$ cat src/rtl/tank_level_counter.sv
// Tank volume tracker: drains/refills a 3-bit consumed-volume level in prescaled steps,
// driving valve and pump and flagging full/empty/alarm. Level 0 = full tank, 7 = empty.
// Optional refill lockout after running dry: define TANK_REFILL_LOCKOUT_EN.
module tank_level_counter #(
  parameter int unsigned TICK_DIV = 50_000_000
) (
  input  logic       clock,
  input  logic       reset,
  input  logic       irrigate,
  input  logic       refill,
  output logic [2:0] water_level,
  output logic       valve_open,
  output logic       pump_on,
  output logic       full,
  output logic       empty,
  output logic       alarm
);

  localparam int unsigned PreW = (TICK_DIV > 1) ? $clog2(TICK_DIV) : 1;
  localparam logic [PreW-1:0] PreMax = PreW'(TICK_DIV - 1);

  typedef enum logic [1:0] {
    StIdle,
    StDraining,
    StFilling,
    StEmpty
  } state_e;

  state_e          state_q, state_d;
  logic [2:0]      level_q, level_d;
  logic [PreW-1:0] prescaler_q, prescaler_d;
  logic            step;
  logic            locked;

  assign step = (prescaler_q == PreMax);

`ifdef TANK_REFILL_LOCKOUT_EN
  logic lockout_q, lockout_d;

  // Lockout set on entering EMPTY, released once refilled down to level 3 or less.
  always_comb begin
    lockout_d = lockout_q;
    if (state_q != StEmpty && state_d == StEmpty) begin
      lockout_d = 1'b1;
    end else if (state_q == StFilling && level_d != level_q && level_d <= 3'd3) begin
      lockout_d = 1'b0;
    end
  end

  // Lockout flag register.
  always_ff @(posedge clock or posedge reset) begin
    if (reset) begin
      lockout_q <= 1'b0;
    end else begin
      lockout_q <= lockout_d;
    end
  end

  assign locked = lockout_q;
`else
  assign locked = 1'b0;
`endif

  // Next-state and level update; a request-driven transition discards a coincident step.
  always_comb begin
    state_d = state_q;
    level_d = level_q;
    unique case (state_q)
      StIdle: begin
        if (refill && level_q != 3'd0) begin
          state_d = StFilling;
        end else if (irrigate && level_q != 3'd7 && !locked) begin
          state_d = StDraining;
        end
      end
      StDraining: begin
        if (refill) begin
          state_d = StFilling;
        end else if (!irrigate) begin
          state_d = StIdle;
        end else if (step) begin
          level_d = (level_q == 3'd7) ? 3'd7 : level_q + 3'd1;
          if (level_d == 3'd7) begin
            state_d = StEmpty;
          end
        end
      end
      StFilling: begin
        if (!refill) begin
          state_d = StIdle;
        end else if (step) begin
          level_d = (level_q == 3'd0) ? 3'd0 : level_q - 3'd1;
          if (level_d == 3'd0) begin
            state_d = StIdle;
          end
        end
      end
      StEmpty: begin
        if (refill) begin
          state_d = StFilling;
        end
      end
    endcase
  end

  // Prescaler runs only while draining/filling and restarts on any state change.
  always_comb begin
    prescaler_d = '0;
    if (state_d == state_q && (state_q == StDraining || state_q == StFilling) && !step) begin
      prescaler_d = prescaler_q + PreW'(1);
    end
  end

  // State, level and prescaler registers.
  always_ff @(posedge clock or posedge reset) begin
    if (reset) begin
      state_q     <= StIdle;
      level_q     <= 3'd0;
      prescaler_q <= '0;
    end else begin
      state_q     <= state_d;
      level_q     <= level_d;
      prescaler_q <= prescaler_d;
    end
  end

  assign water_level = level_q;
  assign valve_open  = (state_q == StDraining);
  assign pump_on     = (state_q == StFilling);
  assign full        = (level_q == 3'd0);
  assign empty       = (level_q == 3'd7);
  assign alarm       = (state_q == StEmpty) | locked;

endmodule

$ cat config.mk
export PLATFORM = asap7
export DESIGN_NAME = tank_level_counter
export DESIGN_NICKNAME = d
export VERILOG_FILES = /design/src/rtl/tank_level_counter.sv
export SDC_FILE = /design/constraint.sdc
export NUM_CORES = 1
export LEC_CHECK = 0
export ABC_AREA = 1
export BUFFER_PORTS_ARGS = -buffer_cell BUFx2_ASAP7_75t_R
export CORE_ASPECT_RATIO = 1.75
export CORE_MARGIN = 1
export CORE_UTILIZATION = 55
export CORNER = BC
export CTS_BUF_LIST = BUFx8_ASAP7_75t_R
export DETAILED_ROUTE_END_ITERATION = 6
export PLACE_DENSITY = 0.75
export SLEW_MARGIN = 20
export SYNTH_ARGS = -nofsm -noshare
export SYNTH_HDL_FRONTEND = slang
export SYNTH_SLANG_ARGS = --single-unit
$ cat constraint.sdc
# times in ps, capacitances in fF
create_clock -name clock -period 280 [get_ports clock]
set_input_delay 14 -clock clock [delete_from_list [all_inputs] [get_ports clock]]
set_output_delay 14 -clock clock [all_outputs]
set_load 10 [all_outputs]
$ cat asap7_excerpts/config.mk
# Excerpt of asap7/config.mk
# A value set with ?= is a default, which the design's own settings replace.
export DONT_USE_CELLS          = *x1p*_ASAP7* *xp*_ASAP7*
export DONT_USE_CELLS          += SDF* ICG*
export IO_PLACER_H             ?= M4
export IO_PLACER_V             ?= M5
export PLACE_DENSITY ?= 0.60
export MIN_ROUTING_LAYER       ?= M2
export MIN_CLK_ROUTING_LAYER   ?= M4
export MAX_ROUTING_LAYER       ?= M7
$ cat asap7_excerpts/tech.lef
# Excerpt of asap7/lef/asap7_tech_1x_201209.lef
LAYER M1
  TYPE ROUTING ;
  DIRECTION VERTICAL ;
  PITCH 0.036 ;
  WIDTH 0.018 ;
END M1
LAYER M2
  TYPE ROUTING ;
  DIRECTION HORIZONTAL ;
  WIDTH 0.018 ;
  PITCH 0.045 0.036 ;
END M2
LAYER M3
  TYPE ROUTING ;
  DIRECTION VERTICAL ;
  PITCH 0.036 ;
  WIDTH 0.018 ;
END M3
LAYER M4
  TYPE ROUTING ;
  DIRECTION HORIZONTAL ;
  PITCH 0.048 ;
  WIDTH 0.024 ;
END M4
LAYER M5
  TYPE ROUTING ;
  DIRECTION VERTICAL ;
  PITCH 0.048 ;
  WIDTH 0.024 ;
END M5
LAYER M6
  TYPE ROUTING ;
  DIRECTION HORIZONTAL ;
  PITCH 0.064 ;
  WIDTH 0.032 ;
END M6
LAYER M7
  TYPE ROUTING ;
  DIRECTION VERTICAL ;
  PITCH 0.064 ;
  WIDTH 0.032 ;
  TYPE ROUTING ;
  DIRECTION VERTICAL ;
END M7
# Excerpt of asap7/lef/asap7sc7p5t_28_R_1x_220121a.lef
SITE asap7sc7p5t
  CLASS CORE ;
  SIZE 0.054 BY 0.270 ;
END asap7sc7p5t
$ cat asap7_excerpts/setRC.tcl
# Excerpt of asap7/setRC.tcl
# kohm/um and fF/um, for estimates until the routed wires are extracted.
set_layer_rc -layer M2 -resistance 4.62311E-02 -capacitance 1.84542E-01
set_layer_rc -layer M3 -resistance 3.63251E-02 -capacitance 1.53955E-01
set_layer_rc -layer M4 -resistance 2.03083E-02 -capacitance 1.89434E-01
set_layer_rc -layer M5 -resistance 1.93005E-02 -capacitance 1.71593E-01
set_layer_rc -layer M6 -resistance 1.18619E-02 -capacitance 1.76146E-01
set_layer_rc -layer M7 -resistance 1.25311E-02 -capacitance 1.47030E-01
set_wire_rc -signal -resistance 3.23151E-02 -capacitance 1.73323E-01
set_wire_rc -clock -resistance 5.13971E-02 -capacitance 1.44549E-01
$ cat asap7_excerpts/cells.lib
/* Parts of the Liberty data used for synthesis and timing (excerpt, values as in the source). It
   holds, for a selection of cell families, the type with the most total area after synthesis of the
   first run. Some cells of the worst setup path after layout of the first run are included. Some of
   that path's arcs have their delay table, in full. Further tables are examples, with their first
   few index points only. All files have the units and conditions of the first. Everything else is
   left out. */
/* asap7/lib/NLDM/asap7sc7p5t_SIMPLE_RVT_FF_nldm_211120.lib.gz */
library (asap7sc7p5t_SIMPLE_RVT_FF_nldm_250407) {
  delay_model : table_lookup;
  capacitive_load_unit (1,ff);
  leakage_power_unit : "1pW";
  time_unit : "1ps";
  voltage_unit : "1V";
  nom_temperature : 0;
  nom_voltage : 0.77;
  operating_conditions (FF_0.77_0) {
    process : 1;
    temperature : 0;
    voltage : 0.77;
  }
  lu_table_template (delay_template_7x7) {
    variable_1 : input_net_transition;
    variable_2 : total_output_net_capacitance;
  }
  cell (NAND2x1_ASAP7_75t_R) {
    area : 0.08748;
    cell_leakage_power : 73.0228;
    leakage_power () {
      value : 73.0228;
    }
    pin (Y) {
      direction : output;
      function : "(!A) + (!B)";
    }
    pin (A) {
      direction : input;
      capacitance : 1.07898;
    }
    pin (B) {
      direction : input;
      capacitance : 1.08055;
    }
  }
  cell (NAND2x2_ASAP7_75t_R) {
    area : 0.1458;
    pin (Y) {
      direction : output;
      function : "(!A) + (!B)";
      timing () {
        related_pin : "A";
        timing_sense : negative_unate;
        timing_type : combinational;
        cell_rise (delay_template_7x7) {
          index_1 ("5, 10, 20, 40, 80, 160, 320");
          index_2 ("1.44, 2.88, 5.76, 11.52, 23.04, 46.08, 92.16");
          values ( \
            "7.70223, 9.71987, 13.6363, 21.3366, 36.6264, 67.135, 128.084", \
            "9.34862, 11.3785, 15.3199, 23.0438, 38.3531, 68.8662, 129.848", \
            "12.2252, 14.6549, 18.7669, 26.515, 41.8539, 72.3806, 133.367", \
            "16.3774, 19.5022, 24.8643, 33.517, 48.88, 79.4439, 140.475", \
            "22.4811, 26.5498, 33.5988, 44.9362, 62.9085, 93.5507, 154.657", \
            "31.7285, 37.1278, 46.3945, 61.2255, 84.9883, 121.485, 183.076", \
            "46.8582, 53.7978, 65.5195, 85.1937, 116.415, 164.683, 238.864" \
          );
        }
      }
    }
    pin (A) {
      direction : input;
      capacitance : 2.09909;
    }
    pin (B) {
      direction : input;
      capacitance : 2.22176;
    }
  }
  cell (NOR2x1_ASAP7_75t_R) {
    area : 0.08748;
    cell_leakage_power : 45.8729;
    leakage_power () {
      value : 45.8729;
    }
    pin (Y) {
      direction : output;
      function : "(!A * !B)";
      timing () {
        related_pin : "A";
        timing_sense : negative_unate;
        timing_type : combinational;
        cell_rise (delay_template_7x7) {
          index_1 ("5, 10, 20, 40, 80, 160, 320");
          index_2 ("0.72, 1.44, 2.88, 5.76, 11.52, 23.04, 46.08");
          values ( \
            "6.86443, 8.7756, 12.5136, 19.903, 34.6269, 64.0376, 122.84", \
            "8.09743, 10.0696, 13.8263, 21.2394, 35.9857, 65.4102, 124.214", \
            "9.68593, 12.0373, 16.2116, 23.694, 38.4751, 67.9067, 126.715", \
            "11.8207, 14.7139, 19.708, 28.227, 43.2802, 72.8003, 131.671", \
            "14.3046, 18.1744, 24.5239, 34.8944, 52.2046, 82.3969, 141.324", \
            "17.0951, 22.3245, 30.7872, 44.084, 65.2124, 100.05, 160.623", \
            "20.6172, 27.5904, 38.7637, 56.2782, 83.3718, 126.063, 195.986" \
          );
        }
      }
    }
    pin (A) {
      direction : input;
      capacitance : 1.08944;
    }
    pin (B) {
      direction : input;
      capacitance : 1.10419;
    }
  }
}
/* asap7/lib/NLDM/asap7sc7p5t_SEQ_RVT_FF_nldm_220123.lib */
library (asap7sc7p5t_SEQ_RVT_FF_nldm_220123) {
  lu_table_template (delay_template_7x7) {
    variable_1 : input_net_transition;
    variable_2 : total_output_net_capacitance;
  }
  power_lut_template (passive_power_template_7x1) {
    variable_1 : input_transition_time;
  }
  cell (DFFASRHQNx1_ASAP7_75t_R) {
    area : 0.37908;
    leakage_power () {
      value : 190.671;
    }
    pin (QN) {
      direction : output;
      function : "IQN";
      timing () {
        related_pin : "CLK";
        timing_sense : non_unate;
        timing_type : rising_edge;
        cell_rise (delay_template_7x7) {
          index_1 ("5, 10, 20, 40, 80, 160, 320");
          index_2 ("0.72, 1.44, 2.88, 5.76, 11.52, 23.04, 46.08");
          values ( \
            "36.9439, 40.4758, 46.3054, 55.9834, 72.4464, 103.23, 163.707", \
            "38.459, 42.001, 47.8334, 57.5094, 74.0094, 104.727, 165.441", \
            "41.1668, 44.7092, 50.5411, 60.2201, 76.7139, 107.432, 168.159", \
            "45.1073, 48.6359, 54.4694, 64.1477, 80.6348, 111.372, 172.001", \
            "50.24, 53.786, 59.6159, 69.2883, 85.7843, 116.456, 177.253", \
            "56.9003, 60.432, 66.263, 75.9417, 92.3965, 123.158, 183.723", \
            "64.9872, 68.507, 74.3301, 83.9773, 100.474, 131.281, 191.669" \
          );
        }
      }
    }
    pin (CLK) {
      direction : input;
      capacitance : 0.503152;
      internal_power () {
        when : "(!D * !RESETN * !SETN * !QN)";
        rise_power (passive_power_template_7x1) {
          index_1 ("5, 10, 20");
          values ( \
            "0.3345, 0.32966, 0.324972" \
          );
        }
      }
    }
    pin (D) {
      direction : input;
      capacitance : 0.623429;
    }
    pin (RESETN) {
      direction : input;
      capacitance : 0.802909;
    }
    pin (SETN) {
      direction : input;
      capacitance : 1.16446;
    }
    ff (IQN,IQNN) {
      clear : "!SETN";
      clocked_on : "CLK";
      next_state : "!D";
      preset : "!RESETN";
    }
  }
}
# Cells and area after synthesis of the first run, for the excerpt's cell types
# synth_cell_usage
cell_type	count	area_um2
DFFASRHQNx1	31	11.751
NOR2x1	39	3.412
NAND2x1	28	2.449
NAND2x2	5	0.729
types not in the excerpt (29)	140	14.828
total	243	33.170

# Slew, load and delay along the final worst setup path of the first run
# Extracted parasitics: loads include the wires, and delays are computed at the effective capacitance, not at the whole load.
# layout_path_start
path_kind	register -> register
launch_clock_arrival_ps	35.3
# layout_path_arcs
cell_type	arc	edges	wire_delay_in_ps	input_transition_ps	load_fF	cell_delay_ps	out_arrival_ps
DFFASRHQNx1	CLK to QN	rise to rise	0.0	10.3	6.05	58.0	93.4
NOR2x2	B to Y	rise to fall	0.8	46.6	3.21	15.9	110.1
NAND2x2	A to Y	fall to rise	0.2	19.8	2.23	13.5	123.7
INVx1	A to Y	rise to fall	0.1	14.4	5.95	19.4	143.3
NAND3x2	B to Y	fall to rise	0.9	33.3	2.13	18.5	162.6
NOR2x2	A to Y	rise to fall	0.2	18.8	2.98	12.7	175.5
AOI21x1	A2 to Y	fall to rise	0.4	14.2	3.39	16.6	192.5
NOR2x2	B to Y	rise to fall	0.2	25.5	3.23	12.8	205.5
NAND2x2	B to Y	fall to rise	0.2	16.4	3.69	13.0	218.8
INVx1	A to Y	rise to fall	0.2	17.3	2.33	11.8	230.9
NOR2x2	A to Y	fall to rise	0.3	15.9	10.30	20.6	251.7
NAND2x1	B to Y	rise to fall	1.4	36.4	1.23	10.9	264.1
NOR2x1	A to Y	fall to rise	0.1	14.4	0.69	8.7	272.9
# layout_capture
arrival_time_ps	272.9
t_required_ps	301.4
slack_ps	28.5

==> impl_metrics.toml, run 1 <==
[die]
die_h_um = 12.3
fp.dieArea_um2 = 96.6
ios = 12
coreArea_um2 = 58.3
initial_core_util = 0.569
die_w_um = 7.87
rows = 37

[sta]
fin_crit_ps = 252
rsz0062_at_grt = "no"
finalWorstSetupSlack_ps = 28.5
worst_pin_slew_ps = 202
fmax_ghz = 3.98
setup_tns_ps = 0
setup_viol = 0
hold_violations = 0
finalCritPeriodShare = 0.898
drv_slew = 0
max_slew_margin = 0.368
fin_skew_ps = 1.55

[setup_path]
cp_common_cell = "NOR2x2"
crit_path_max_fanout = 9
cp.required_ps = 301
cp_slowest_stage_delay_ps = 58
critPathBufInv = 2
cp_slowest_cell = "DFFASRHQNx1"
r2r_cells = 12
cp_top_family = "simple AND/OR/NAND/NOR gates"
start_kind = "flop"
cp.depth = 12
crit_arrival_ps = 273
crit_chain = "NOR2x2 -> NAND2x2 -> INVx1 -> NAND3x2 -> NOR2x2 -> AOI21x1 -> NOR2x2 -> NAND2x2 -> INVx1 -> NOR2x2 -> NAND2x1 -> NOR2x1"
crit_path_end_kind = "flop"
worst-setup-path-type = "reg2reg"

[placed_design]
dpl_cell_area_um2 = 37.8
place.detailed.hpwl_um = 459
gp_congestion = 0.539
dp_cells = 363
portBuffers = 11
dpl_worst_slack_ps = 31.5

[finish]
final_cells = 371
drive_above_1_share = 0.259
finalInstanceArea_um2 = 39.0
finish.utilization = 0.669
n_antenna_cell = 0
fillCellCount = 356
nets = 301
multi_input_area_um2 = 19.3
area_delta_synth_final_pct = 17.6
regArea_um2 = 11.8

[yosys]
synth-seq-cells = 31
ys_types = 33
async_reset_ff_frac = 1.00
ys_seq_area_frac = 0.354
synth.most_common_cell = "NOR2x1"
yosysTopAreaCellShare = 0.354
netlist_top_cells_area = "DFFASRHQNx1 35%, NOR2x1 10%, NAND2x1 7.4%, NOR2x2 5.7%, INVx1 4.5%"
synth_area_um2 = 33.2
ys_top_cells_by_count = "39 x NOR2x1, 34 x INVx1, 31 x DFFASRHQNx1, 28 x NAND2x1, 13 x NOR2x2"
avgSynthCellArea_um2 = 0.136
yosysTopAreaCell = "DFFASRHQNx1"
synth_warnings = 1
synth_flop_cell = "DFFASRHQNx1"
netlist_instances = 243

[clocking]
cts_sinks = 31
cts.htree.levels = 2
cts_tree = "done"
cts-root-buf = "BUFx8"
clk_pin_slew_worst_paths_ps = 10
clockBufferDepth = 2
hold_buffers = 1
post_cts_resized = 0
cts_buffers = 5
postCtsSetupRepairBufs = 0
insertion_delay_ps = 35

[pwr]
p_leak_nw = 18.9
p_comb_frac = 0.526
clkPwrFrac = 0.263
vdd.ir_drop.worst_mv = 10.9
p_int_mw = 0.315
pwr-share-seq = 0.210
power_switching_mw = 0.280
p_sw_frac = 0.471
p_per_area_nw_per_um2 = 15200

[route]
drc = 0
ant_nets = 0
dr.pass1.iters = 2
wirelength_um = 556
viasPerCell = 5.49
vias = 2038
first_iter_violations = 7
wl_per_cell_um = 1.50

[global_route]
grt_pass1_wl_um = 945
overflow = 0
grt_pass1_vias = 2066
grt_use_total = 0.0792
grt_max_degree = 32

[hold_path]
holdPathStages = 3
hold_class = "in2reg"

[job]
cap_violations = 0

[run_status]
status = "finished clean"
final cells by class:
class | instances | share of cell area
Tie cell | 31 | 0.0348
Clock buffer | 6 | 0.0269
Multi-Input combinational cell | 171 | 0.494
Sequential cell | 31 | 0.301
Tap cell | 74 | 0.0553
Inverter | 38 | 0.0452
Clock inverter | 1 | 0.00150
Timing Repair Buffer | 19 | 0.0411
logic make-up after synthesis:
kind of cell           count (synthesis)  share of synthesized area
other                                  1                    0.00132
buffers and inverters                 40                     0.0637
AND/OR/NAND/NOR                      130                      0.429
XOR/XNOR                               8                     0.0391
flip-flops                            31                      0.354
AO/OA/AOI/OAI                         33                      0.112
flip-flops by register name (all words and copies together), names as in the netlist:
register     cells
state_q          2
water_level      3
prescaler_q     26
placed cells by master, fill, tap and decap left out, drive strengths merged:
master,synthesis,routed
AOI22,1,1
OA22,1,1
INV,38,39
NOR2,52,52
AO21,6,6
AND2,12,12
XNOR2,2,2
TIEHI,1,31
AND3,12,12
DFFASRHQN,31,31
AOI211,1,1
AO32,1,1
OR4,1,1
OR3,1,1
NAND2,33,33
AND4,2,2
AOI21,10,10
AND5,1,1
NOR3,8,8
OAI21,8,8
BUF,2,25
OA21,5,5
NAND3,8,8
XOR2,6,6
path summary, 6_finish.rpt:
check                                start              end  slack (ps)
max reg2reg                prescaler_q[13]  prescaler_q[24]          28
max                        prescaler_q[13]  prescaler_q[24]          28
min reg2reg                 prescaler_q[0]   prescaler_q[0]          54
max in group asynchronous            reset  prescaler_q[23]         221
min in group asynchronous            reset       state_q[1]          31
min                                 refill       state_q[0]           8
tightest hold or removal path, cell delays in order:
cell    delay, ps
BUFx2          11
NOR2x1         10
OA22x2         19
routing by layer:
metal	part of all wire	vias to the layer above	GRT usage	wire length [um]
M1	-	835	-	-
M2	0.31	1144	0.135	174
M3	0.63	51	0.200	350
M4	0.040	8	0.0200	22
M5	0.016	0	0.0216	9
M6	0	0	0	0
M7	0	-	0	0
through the flow:
| step | total power, mW | hold slack, ps |
|---|---|---|
| floorplan | 0.402 | 18.5 |
| detailed placement | 0.441 | 36.1 |
| global placement | 0.441 | 36.4 |
| finish | 0.595 | 7.54 |
| global route | 0.614 | 7.84 |
| CTS | 0.599 | 6.63 |
power by group through the flow:
stage	Sequential [mW]	Clock, mW	Combinational (mW)
final	0.125	0.157	0.313
after global routing	0.126	0.164	0.324
after CTS	0.125	0.159	0.315
after detailed placement	0.127	0	0.314
after global placement	0.127	0	0.314
after floorplan	0.129	0	0.273
Note: power is estimated with default switching activity, not from simulation.
==> run 2: changes to the inputs <==
--- a/config.mk
+++ b/config.mk
@@ -13,7 +13,7 @@
 export CORNER = BC
 export CTS_BUF_LIST = BUFx8_ASAP7_75t_R
 export DETAILED_ROUTE_END_ITERATION = 6
-export PLACE_DENSITY = 0.75
+export PLACE_DENSITY = 0.81
 export SLEW_MARGIN = 20
 export SYNTH_ARGS = -nofsm -noshare
 export SYNTH_HDL_FRONTEND = slang
==> impl_metrics.toml, run 2 (synthesis gave the netlist of run 1 again) <==
[run_status]
status = "finished clean"

[sta]
worst_pin_slew_ps = 200
rsz0062_at_grt = "no"
setup_tns_ps = 0
drv_slew = 0
setup_viol = 0
fmax_ghz = 4.02
fin_crit_ps = 249
max_slew_margin = 0.374
hold_violations = 0
finalWorstSetupSlack_ps = 31.1
fin_skew_ps = 1.77
finalCritPeriodShare = 0.889

[clocking]
cts_tree = "done"
cts-root-buf = "BUFx8"
clk_pin_slew_worst_paths_ps = 11
cts_buffers = 5
insertion_delay_ps = 36
hold_buffers = 1
cts_sinks = 31
post_cts_resized = 0
postCtsSetupRepairBufs = 0
cts.htree.levels = 2
clockBufferDepth = 2

[global_route]
grt_busiest_layer = "M3"
overflow = 0
grt_use_total = 0.0795
use_m3 = 0.188
grt_pass1_vias = 2093
grt_pass1_wl_um = 948
use_m4 = 0.0218
grt_max_degree = 32
m2_usage = 0.141

[pwr]
p_leak_nw = 18.9
vdd.ir_drop.worst_mv = 13.7
p_per_area_nw_per_um2 = 15500

[finish]
fillCellCount = 305
final_common_cell = "NOR2x1"
largest_register_ff_count = 26
layout_common_cells = "39 x NOR2x1, 34 x INVx1, 31 x DFFASRHQNx1, 31 x TIEHIx1, 28 x NAND2x1"
nets = 301
top_register = "prescaler_q"
drive_above_1_share = 0.262
regArea_um2 = 11.8
area_delta_synth_final_pct = 17.8
multi_input_area_um2 = 19.3
n_antenna_cell = 0

[die]
die_h_um = 12.3
rows = 37
die_w_um = 7.87
initial_core_util = 0.569
fp.dieArea_um2 = 96.6
ios = 12
coreArea_um2 = 58.3

[placed_design]
gp_congestion = 0.530
place.detailed.hpwl_um = 436
portBuffers = 11
dpl_worst_slack_ps = 31.5

[route]
wl_per_cell_um = 1.43
vias = 2023
ant_nets = 0
wirelength_um = 533
dr.pass1.iters = 2
viasPerCell = 5.44
drc = 0
first_iter_violations = 26

[setup_path]
crit_arrival_ps = 272
crit_path_max_fanout = 9
worst-setup-path-type = "reg2reg"
r2r_cells = 11
critPathBufInv = 2
cp_slowest_stage_delay_ps = 58
cp_slowest_cell = "DFFASRHQNx1"
cp_common_cell = "NOR2x2"
crit_path_end_kind = "flop"
crit_chain = "NOR2x2 -> NAND2x2 -> INVx1 -> NAND3x2 -> NOR2x2 -> AOI21x1 -> NOR2x2 -> NAND2x2 -> INVx1 -> NOR2x2 -> OA21x2"
cp.required_ps = 303
cp_top_family = "simple AND/OR/NAND/NOR gates"
start_kind = "flop"
cp.depth = 11

[hold_path]
hold_class = "in2reg"
holdPathStages = 3

[job]
cap_violations = 0
-- run 2: layout make-up --
type                    count  area share
tie cells                  31      0.0347
well taps                  74      0.0552
repair buffers             19      0.0410
clock buffers               6      0.0269
clock inverters             2     0.00336
multi-input cells         171       0.493
flip-flops and latches     31       0.301
inverters                  38      0.0451
-- run 2: worst min-delay path, stage by stage --
cell    delay (ps)
BUFx2           11
NOR2x1           9
OA22x2          19
-- run 2: report_power, final --
group | internal (mW) | switching, mW
logic | 0.108 | 0.210
registers | 0.115 | 0.0103
clock network | 0.0994 | 0.0636
-- run 2: metal layers --
metal	up-vias	wire length [um]
M1	834	-
M4	9	31
M3	59	320
M5	0	13
M6	0	0
M7	-	0
M2	1121	167
-- run 2: per-stage QoR --
step,hold WS (ps),cells,power (mW),instance area (um2),util
2_1_floorplan,18.5,273,0.402,34.5,-
3_3_place_gp,36.3,363,0.446,37.8,0.649
3_5_place_dp,36.4,363,0.447,37.8,0.649
4_1_cts,6.26,372,0.611,39.1,0.671
5_1_grt,7.05,372,0.629,39.1,0.671
6_report,7.21,372,0.606,39.1,0.671
-- run 2: path summary, 6_finish.rpt --
| kind | slack, ps | start | to |
|---|---|---|---|
| max | 31 | prescaler_q[13] | prescaler_q[12] |
| min | 7 | refill | state_q[0] |
| max reg2reg | 31 | prescaler_q[13] | prescaler_q[12] |
| min reg2reg | 54 | prescaler_q[0] | prescaler_q[0] |
| max in group asynchronous | 221 | reset | prescaler_q[12] |
| min in group asynchronous | 25 | reset | state_q[0] |
==> run 3: changes to the inputs <==
==> constraint.sdc (replaced) <==
# times in ps, capacitances in fF
create_clock -name clock -period 320 [get_ports clock]
set_input_delay 16 -clock clock [delete_from_list [all_inputs] [get_ports clock]]
set_output_delay 16 -clock clock [all_outputs]
set_load 10 [all_outputs]
==> impl_metrics.toml, run 3 (synthesis gave the netlist of run 1 again) <==
[sta]
fin_skew_ps = 1.69
rsz0062_at_grt = "no"
worst_pin_slew_ps = 197
setup_viol = 0
fmax_ghz = 3.82
max_slew_margin = 0.385
finalCritPeriodShare = 0.818
drv_slew = 0
hold_violations = 0
fin_crit_ps = 262
setup_tns_ps = 0

[route]
dr.pass1.iters = 2
ant_nets = 0
wl_per_cell_um = 1.46
viasPerCell = 5.57
wirelength_um = 530
vias = 2028
drc = 0
first_iter_violations = 15

[hold_path]
holdPathStages = 2
min_from = "irrigate"
hold_class = "in2reg"
hold-path-endpoint = "state_q[0]"

[global_route]
grt_pass1_vias = 2011
grt_use_total = 0.0727
grt_max_degree = 32
overflow = 0
grt_pass1_wl_um = 882

[placed_design]
dp_cells = 356
gp_congestion = 0.516
portBuffers = 11
place.detailed.hpwl_um = 430
dpl_cell_area_um2 = 37.1

[setup_path]
cp_slowest_stage_delay_ps = 58
timing.rr.end = "prescaler_q[11]"
crit_chain = "NOR2x2 -> NAND2x2 -> INVx1 -> NAND3x2 -> NOR2x2 -> AOI21x1 -> OAI21x1 -> NAND3x2 -> NOR3x1"
r2r_slack_ps = 58
crit_path_max_fanout = 17
r2r_cells = 9
start_kind = "flop"
worst-setup-path-type = "reg2reg"
cp.required_ps = 348
critPathBufInv = 1
cp_top_family = "simple AND/OR/NAND/NOR gates"
crit_arrival_ps = 290
crit_path_end_kind = "flop"
r2r_start = "prescaler_q[13]"
cp_slowest_cell = "DFFASRHQNx1"

[die]
die_h_um = 12.3
initial_core_util = 0.569
ios = 12
die_w_um = 7.87
fp.dieArea_um2 = 96.6
rows = 37
coreArea_um2 = 58.3

[finish]
n_antenna_cell = 0
drive_above_1_share = 0.234
largest_register_ff_count = 26
layout_common_cells = "39 x NOR2x1, 36 x INVx1, 31 x DFFASRHQNx1, 31 x TIEHIx1, 28 x NAND2x1"
fillCellCount = 321
top_register = "prescaler_q"
multi_input_area_um2 = 19.3
final_cells = 364
final_common_cell = "NOR2x1"
nets = 293
regArea_um2 = 11.8
area_delta_synth_final_pct = 14.9
finalInstanceArea_um2 = 38.1

[pwr]
p_leak_nw = 17.8
p_per_area_nw_per_um2 = 12500
vdd.ir_drop.worst_mv = 12.9

[clocking]
cts_sinks = 31
post_cts_resized = 0
clockBufferDepth = 2
cts_tree = "done"
cts.htree.levels = 2
insertion_delay_ps = 36
hold_buffers = 0
clk_pin_slew_worst_paths_ps = 11
cts-root-buf = "BUFx8"
postCtsSetupRepairBufs = 0
cts_buffers = 5

[job]
cap_violations = 0

[run_status]
status = "finished clean"
[run 3: cell types whose count changed in the layout (fill, tap and decap cells not counted)]
cell / change
BUFx2: -1
BUFx3: -5
BUFx6f: -2
BUFx8: -1
INVx1: +2
INVx3: -1
[run 3: final cells by class]
| type | instances | area share |
|---|---|---|
| multi-input combinational | 171 | 0.505 |
| clock buffer | 5 | 0.0230 |
| sequential | 31 | 0.308 |
| tap | 74 | 0.0566 |
| timing repair buffer | 11 | 0.0210 |
| inverter | 38 | 0.0463 |
| clock inverter | 3 | 0.00383 |
| tie | 31 | 0.0356 |
[run 3: worst max path at each step]
stage | start | end | slack [ps] | cells past startpoint
CTS | prescaler_q[13] | prescaler_q[14] | 61 | 9
global route | prescaler_q[13] | prescaler_q[14] | 47 | 9
detailed placement | prescaler_q[13] | prescaler_q[14] | 63 | 9
global placement | prescaler_q[7] | prescaler_q[14] | 66 | 10
floorplan | state_q[1] | prescaler_q[18] | 80 | 10
finish | prescaler_q[13] | prescaler_q[11] | 58 | 9
[run 3: through the flow]
stage | power, mW | util | hold slack [ps] | setup WS [ps]
global placement | 0.352 | 0.637 | 38.1 | 65.6
detailed placement | 0.353 | 0.637 | 37.7 | 62.9
finish | 0.475 | 0.654 | 0.385 | 58.4
CTS | 0.479 | 0.654 | 0.0555 | 60.9
floorplan | 0.352 | - | 20.5 | 79.9
global route | 0.490 | 0.654 | 0.340 | 47.0
[run 3: worst reg2reg max path: cells and delay by family, from the launching register on]
kind | cells | stage delay, ps
DFF | 1 | 58
buffers and inverters | 1 | 19
AOI/OAI and AO/OA | 2 | 33
and+or+nand+nor | 6 | 145
[run 3: layer usage]
| metal | up-vias | track usage | routed length, um |
|---|---|---|---|
| M5 | 0 | 0.0242 | 11 |
| M4 | 8 | 0.0147 | 17 |
| M2 | 1156 | 0.118 | 160 |
| M1 | 819 | - | - |
| M6 | 0 | 0 | 0 |
| M7 | - | 0 | 0 |
| M3 | 45 | 0.187 | 340 |
[run 3: power by group]
part	internal, mW	leakage, nW	switching (mW)
Sequential	0.100	3.12	0.0158
Combinational	0.0645	13.8	0.170
Clock	0.0730	0.826	0.0522
Total	0.238	17.8	0.238
